[src/rtl/id_ex_pipe_reg.sv]
// ID/EX pipeline register: captures decoded instruction state for the EX stage,
// with hold (downstream stall), bubble insertion and a saturating bubble counter.
module id_ex_pipe_reg #(
  parameter int DATA_W = 32,
  parameter int CNT_W  = 16
) (
  input  logic              clk_i,
  input  logic              rst_i,
  input  logic              start_i,
  input  logic              hold_i,
  input  logic              bubble_i,
  input  logic              ID_RegWrite_i,
  input  logic              ID_MemtoReg_i,
  input  logic              ID_MemRead_i,
  input  logic              ID_MemWrite_i,
  input  logic              ID_ALUSrc_i,
  input  logic [1:0]        ID_ALUOp_i,
  input  logic [DATA_W-1:0] ID_RS1data_i,
  input  logic [DATA_W-1:0] ID_RS2data_i,
  input  logic [DATA_W-1:0] ID_Imm_i,
  input  logic [9:0]        ID_funct_i,
  input  logic [4:0]        ID_Rs1_i,
  input  logic [4:0]        ID_Rs2_i,
  input  logic [4:0]        ID_Rd_i,
  output logic              EX_RegWrite_o,
  output logic              EX_MemtoReg_o,
  output logic              EX_MemRead_o,
  output logic              EX_MemWrite_o,
  output logic              EX_ALUSrc_o,
  output logic [1:0]        EX_ALUOp_o,
  output logic [DATA_W-1:0] EX_RS1data_o,
  output logic [DATA_W-1:0] EX_RS2data_o,
  output logic [DATA_W-1:0] EX_Imm_o,
  output logic [9:0]        EX_funct_o,
  output logic [4:0]        EX_Rs1_o,
  output logic [4:0]        EX_Rs2_o,
  output logic [4:0]        EX_Rd_o,
  output logic              EX_valid_o,
  output logic [CNT_W-1:0]  bubble_cnt_o
);

  logic update;
  logic take_id;
  logic count_bubble;

  // Registers change unless a running core is stalled; when they change they
  // either take the ID values or a bubble (all zero, so no forwarding match).
  assign update       = !start_i || !hold_i;
  assign take_id      = start_i && !hold_i && !bubble_i;
  assign count_bubble = start_i && !hold_i && bubble_i;

  always_ff @(posedge clk_i or negedge rst_i) begin
    if (!rst_i) begin
      EX_RegWrite_o <= 1'b0;
      EX_MemtoReg_o <= 1'b0;
      EX_MemRead_o  <= 1'b0;
      EX_MemWrite_o <= 1'b0;
      EX_ALUSrc_o   <= 1'b0;
      EX_ALUOp_o    <= '0;
      EX_RS1data_o  <= '0;
      EX_RS2data_o  <= '0;
      EX_Imm_o      <= '0;
      EX_funct_o    <= '0;
      EX_Rs1_o      <= '0;
      EX_Rs2_o      <= '0;
      EX_Rd_o       <= '0;
      EX_valid_o    <= 1'b0;
    end else if (update) begin
      EX_RegWrite_o <= take_id ? ID_RegWrite_i : 1'b0;
      EX_MemtoReg_o <= take_id ? ID_MemtoReg_i : 1'b0;
      EX_MemRead_o  <= take_id ? ID_MemRead_i  : 1'b0;
      EX_MemWrite_o <= take_id ? ID_MemWrite_i : 1'b0;
      EX_ALUSrc_o   <= take_id ? ID_ALUSrc_i   : 1'b0;
      EX_ALUOp_o    <= take_id ? ID_ALUOp_i    : '0;
      EX_RS1data_o  <= take_id ? ID_RS1data_i  : '0;
      EX_RS2data_o  <= take_id ? ID_RS2data_i  : '0;
      EX_Imm_o      <= take_id ? ID_Imm_i      : '0;
      EX_funct_o    <= take_id ? ID_funct_i    : '0;
      EX_Rs1_o      <= take_id ? ID_Rs1_i      : '0;
      EX_Rs2_o      <= take_id ? ID_Rs2_i      : '0;
      EX_Rd_o       <= take_id ? ID_Rd_i       : '0;
      EX_valid_o    <= take_id;
    end
  end

  // Only stall-driven bubbles are counted; idle bubbles while start_i is low are not.
  always_ff @(posedge clk_i or negedge rst_i) begin
    if (!rst_i) begin
      bubble_cnt_o <= '0;
    end else if (count_bubble && (bubble_cnt_o != {CNT_W{1'b1}})) begin
      bubble_cnt_o <= bubble_cnt_o + CNT_W'(1);
    end
  end

endmodule

[config.mk]
export PLATFORM = ihp-sg13g2
export DESIGN_NAME = id_ex_pipe_reg
export DESIGN_NICKNAME = d
export VERILOG_FILES = /design/src/rtl/id_ex_pipe_reg.sv
export SDC_FILE = /design/constraint.sdc
export NUM_CORES = 1
export LEC_CHECK = 0
export ABC_AREA = 1
export BUFFER_PORTS_ARGS = -buffer_cell sg13g2_buf_4
export CAP_MARGIN = 30
export CORE_MARGIN = 24
export CORE_UTILIZATION = 44
export DETAILED_ROUTE_END_ITERATION = 16
export PLACE_DENSITY_LB_ADDON = 0.12
export SLEW_MARGIN = 20
export SYNTH_ARGS = -nofsm -noshare
export SYNTH_HDL_FRONTEND = slang
export SYNTH_SLANG_ARGS = --single-unit
[constraint.sdc]
create_clock -name clk_i -period 4.04 [get_ports clk_i]
set_input_delay 0.404 -clock clk_i [delete_from_list [all_inputs] [get_ports clk_i]]
set_output_delay 0.404 -clock clk_i [all_outputs]
set_load 0.02 [all_outputs]
==> flow_summary.toml, run 1 <==
[worst_setup_path]
reg2reg_depth = 11
crit_arrival_ns = 2.57
start_kind = "flip-flop"
endpoint_kind = "flip-flop"
crit_type = "flip-flop to flip-flop"
crit_path_max_fanout = 8
worstPathRequired_ns = 4.29

[sta]
rsz0062_at_grt = "no"
skew_ns = 0.00408
hold_viol_final = 0
hold_ws_ns = 0.209
slew_viol_final = 0
finalSetupViolCount = 0
worst_pin_slew_ns = 0.299
fin_crit_sh_pct = 57.4
drv_fanout = 1
max_clock_freq_mhz = 431
fin_crit_ns = 2.32
slew_headroom_pct = 88.1
setup_tns_ns = 0

[global_routing]
grt-ovfl-total = 0
grt_pass1_wl_microns = 43500
grt_pass1_vias = 5846
grt_use_total_pct = 9.24
grt_max_degree = 17
antenna_found_initial = 0

[route]
antenna_left = 0
via_per_inst = 5.29
drt_iter0_markers = 265
wl_per_cell_microns = 28.9
routed_wl_microns = 29900
num_vias = 5470
drtPass1Iterations = 4
drc = 0

[die]
start_util_pct = 45.1
fp.dieW_microns = 207
fp.coreArea_sq_um = 24500
tap_cells = 0
fp.dieH_microns = 207
dieArea_sq_um = 42700
io_pins = 278
rows = 41

[placement]
placedCellCount = 970
port_buffers = 277
routabilityCongestion = 0.633
post-dp-hpwl_microns = 24700

[pwr]
p_per_area_nw_per_um2 = 239
swShare_pct = 16.9
clkPwrFrac_pct = 41.7
peakVddDrop_uv = 5300
p_leak_nw = 636
p_total_w = 0.00404
power_frac_seq_pct = 50.8
power.share.combinational_pct = 7.5
internal_power_w = 0.00336
switching_power_w = 0.000683

[synth]
ys_types = 18
ys.flop_type = "dfrbpq_1"
synth_nets = 793
syn-cell-area_sq_um = 11100
yosysWarnings = 1
synth_top_area_share_pct = 64.2
yosysTopAreaCell = "dfrbpq_1"
yosysSeqAreaShare_pct = 64.2
synth_seq_cells = 145
syn_avg_cell_area_sq_um = 16.8
synth.most_common_cell = "dfrbpq_1"
synth.cells.most_frequent = "dfrbpq_1, nand2_1, inv_1"
synthTopCellsByArea = "dfrbpq_1, o21ai_1, nand2_1"
netlist_instances = 660

[clock_tree]
cts_tree = "built"
h-tree-depth = 5
insertion_delay_ns = 0.37
clock_sinks = 145
cts_made_buffers = 49
cts_resized = 0
root_buffer = "buf_8"
postCtsHoldBufs = 0
clockBufferDepth = 3
clk_pin_slew_ns = 0.02
cts_setup_buffers = 0

[outcome]
outcome = "complete, but fails checks"
violations = "fanout limit"

[finish]
area_delta_synth_final_pct = 52.5
drive_gt1_share_pct = 34.0
nNetsFinal = 1154
post-route-util_pct = 68.8
n_antenna_cell = 0
final_cells = 1034

[min_path]
hold_class = "input pin to flip-flop"
hold_depth = 3

[job]
maxCapViolCount = 0
-- state kept, by name, summed over array words and instances, names as in the netlist, 2 cells and up --
signal and count:
EX_ALUOp_o 2, EX_Imm_o 32, EX_RS1data_o 32, EX_RS2data_o 32, EX_Rd_o 5, EX_Rs1_o 5, EX_Rs2_o 5, EX_funct_o 10
bubble_cnt_o 16
-- final timing paths --
check,from,end,slack (ns)
setup / recovery,bubble_cnt_o[0]$_DFFE_PN0P_,bubble_cnt_o[6]$_DFFE_PN0P_,1.72
hold / removal,ID_RS2data_i[24],EX_RS2data_o[24]$_DFFE_PN0P_,0.21
setup reg to reg,bubble_cnt_o[0]$_DFFE_PN0P_,bubble_cnt_o[6]$_DFFE_PN0P_,1.72
hold reg to reg,EX_Imm_o[13]$_DFFE_PN0P_,EX_Imm_o[13]$_DFFE_PN0P_,0.29
max in group asynchronous,rst_i,EX_Imm_o[8]$_DFFE_PN0P_,2.71
min in group asynchronous,rst_i,bubble_cnt_o[6]$_DFFE_PN0P_,0.25
-- power by group through the flow --
stage / Sequential (W) / Clock, W / Combinational, W
2_1_floorplan: 0.00210 / 0 / 0.0000704
3_3_place_gp: 0.00207 / 0 / 0.000302
3_5_place_dp: 0.00207 / 0 / 0.000305
4_1_cts: 0.00205 / 0.00170 / 0.000307
5_1_grt: 0.00206 / 0.00178 / 0.000328
6_report: 0.00205 / 0.00169 / 0.000304
-- cells by family (layout without fill, tap and decap cells) --
group           after synthesis  after routing  synth area share [%]
buf+inv                     174            548                  9.39
xor+xnor                      7              7                 0.918
compound gates              135            135                  11.1
flops                       145            145                  64.2
simple gates                199            199                  14.4
-- area by class of cell --
type / instances / area (sq um)
Sequential cell: 145 / 7100
Multi-Input combinational cell: 341 / 2920
Clock buffer: 49 / 1500
Clock inverter: 15 / 81.6
Inverter: 141 / 769
Timing Repair Buffer: 343 / 4500
Fill cell: 1143 / 7670
-- per-layer routing --
| layer | part of all wire (%) | routed length (microns) | up-vias | GRT usage (%) |
|---|---|---|---|---|
| Metal1 | - | - | 2871 | - |
| Metal2 | 54 | 16000 | 2543 | 23.1 |
| Metal4 | 1.5 | 454 | 0 | 0 |
| Metal3 | 45 | 13400 | 56 | 14.7 |
| Metal5 | 0 | 0 | - | 0 |
-- worst max-delay path, cell delays in order (launching register included) --
cell      delay (ns)
dfrbpq_1        0.24
nand2_2         0.10
nor3_2          0.17
nand4_1         0.25
nor3_2          0.19
nand3_1         0.25
nor3_2          0.15
nand3_1         0.30
nand2_2         0.16
buf_1           0.27
nand2_2         0.09
nand2_2         0.03
-- metrics by stage --
step / worst slack, ns / area (sq um)
floorplan: 2.37 / 11100
global placement: 1.90 / 15300
detailed placement: 1.74 / 15300
CTS: 1.73 / 16900
global route: 1.51 / 16900
finish: 1.72 / 16900
-- cells in the final DEF (no fill, tap or decap) --
cell type / n
nand2_1: 143
nor2_1: 7
nor2b_1: 5
xor2_1: 3
inv_1: 155
xnor2_1: 4
buf_1: 66
nand3_1: 17
nor3_2: 3
buf_8: 33
nand2b_1: 1
a21oi_1: 3
nand2_2: 22
dfrbpq_1: 145
nand4_1: 1
o21ai_1: 132
buf_4: 277
buf_16: 16
inv_2: 1
Note: power is estimated with default switching activity, not from simulation.
==> run 2: changes to the inputs <==
Clock period 4.04 ns to 2 ns, I/O delays scaled along.
==> flow_summary.toml, run 2 (same netlist as run 1, synthesis figures left out) <==
[outcome]
outcome = "complete, but fails checks"
violations = "fanout limit"

[route]
antenna_left = 0
drc = 0
drt_iter0_markers = 301
via_per_inst = 5.26
num_vias = 5894
wl_per_cell_microns = 28.7
routed_wl_microns = 32100
drtPass1Iterations = 4

[global_routing]
grt_pass1_vias = 6167
grt-ovfl-total = 0
grt_max_degree = 17
grt.busiest_layer = "Metal2"
grt_pass1_wl_microns = 47000
use_metal4_pct = 0.385
metal2_usage_pct = 25.7
grt_util_metal3_pct = 15.0
grt_use_total_pct = 9.99
antenna_found_initial = 0

[die]
rows = 41
fp.dieW_microns = 207
fp.coreArea_sq_um = 24500
fp.dieH_microns = 207
tap_cells = 0
start_util_pct = 45.1
io_pins = 278
dieArea_sq_um = 42700

[finish]
multi_input_area_sq_um = 2920
reg.largest.list = "EX_Imm_o: 32 flops, EX_RS1data_o: 32 flops, EX_RS2data_o: 32 flops"
area_delta_synth_final_pct = 64.3
regArea_sq_um = 7100
final_cell_mix = "buf_4, inv_1, dfrbpq_1, nand2_1, o21ai_1"
fill_cells = 1027
n_antenna_cell = 0
nNetsFinal = 1240
post-route-util_pct = 74.1
final_common_cell = "buf_4"
drive_gt1_share_pct = 32.1

[worst_setup_path]
worstPathRequired_ns = 2.25
start_kind = "flip-flop"
endpoint_kind = "flip-flop"
crit_path_max_fanout = 8
crit_type = "flip-flop to flip-flop"
crit_arrival_ns = 2.11

[clock_tree]
cts_tree = "built"
insertion_delay_ns = 0.37
clk_pin_slew_ns = 0.02
clock_sinks = 145
cts_made_buffers = 49
root_buffer = "buf_8"
h-tree-depth = 5
clockBufferDepth = 3

[sta]
worst_pin_slew_ns = 0.253
slew_headroom_pct = 89.9
drv_fanout = 1
finalSetupViolCount = 0
fin_crit_sh_pct = 93.2
max_clock_freq_mhz = 536
skew_ns = 0.00298
hold_viol_final = 0
fin_crit_ns = 1.86
slew_viol_final = 0
setup_tns_ns = 0

[min_path]
hold_class = "input pin to flip-flop"

[placement]
port_buffers = 277
routabilityCongestion = 0.637
post-dp-hpwl_microns = 24600

[job]
maxCapViolCount = 0

[pwr]
peakVddDrop_uv = 7260
p_per_area_nw_per_um2 = 455
p_leak_nw = 589
==> run 2: per-stage QoR <==
stage / total power (W) / setup WS (ns) / cell area [sq um] / hold slack, ns / cells
after CTS: 0.00830 / 0.0621 / 18100 / 0.000612 / 1110
final: 0.00828 / 0.135 / 18200 / 0.0156 / 1120
after global placement: 0.00478 / 0.128 / 15400 / 0.280 / 978
after global routing: 0.00852 / -0.00762 / 18200 / 0.0000230 / 1120
after floorplan: 0.00438 / 0.325 / 11100 / 0.297 / 660
after detailed placement: 0.00479 / 0.0798 / 15400 / 0.284 / 978
==> run 2: routing by layer <==
layer   part of all wire [%]  routed length, microns
Metal3                    43                   13700
Metal2                    54                   17500
Metal4                   2.9                     928
Metal5                     0                       0
==> run 2: final timing paths <==
path	end	depth (start not counted)	slack, ns	from
max reg2reg	bubble_cnt_o[10]$_DFFE_PN0P_	12	0.14	bubble_cnt_o[1]$_DFFE_PN0P_
min reg2reg	EX_Imm_o[15]$_DFFE_PN0P_	2	0.29	EX_Imm_o[15]$_DFFE_PN0P_
min	EX_Imm_o[4]$_DFFE_PN0P_	3	0.02	ID_Imm_i[4]
max	bubble_cnt_o[10]$_DFFE_PN0P_	12	0.14	bubble_cnt_o[1]$_DFFE_PN0P_
min in group asynchronous	bubble_cnt_o[5]$_DFFE_PN0P_	2	0.21	rst_i
max in group asynchronous	EX_RS2data_o[16]$_DFFE_PN0P_	4	1.21	rst_i
==> run 2: layout make-up <==
type / count / share of cell area (%)
repair buffers: 429 / 31.9
multi-input cells: 341 / 16.1
clock buffers: 49 / 8.27
inverters: 141 / 4.23
clock inverters: 15 / 0.449
flip-flops and latches: 145 / 39.1
==> run 2: worst max-delay path: stages (launching register included) <==
cell	delay, ns
dfrbpq_1	0.23
nand2_2	0.11
nor3_2	0.15
nand4_1	0.14
buf_2	0.12
nor3_2	0.13
nand3_1	0.14
nor3_2	0.12
nand3_1	0.21
nand2_2	0.13
buf_4	0.17
nand2_2	0.06
nand2_2	0.03
==> run 2: what timing repair did <==
action,in CTS,in global routing
hold endpoints to repair,68,5
setup buffers,0,5
hold buffers,68,5
gates resized for setup,0,1
endpoints found under the setup margin,0,8
==> run 2: where the power goes <==
group / internal (W) / switching [W] / total (W)
combinational: 0.000387 / 0.000326 / 0.000713
clock: 0.00239 / 0.00103 / 0.00342
sequential: 0.00409 / 0.0000615 / 0.00415
total: 0.00686 / 0.00142 / 0.00828
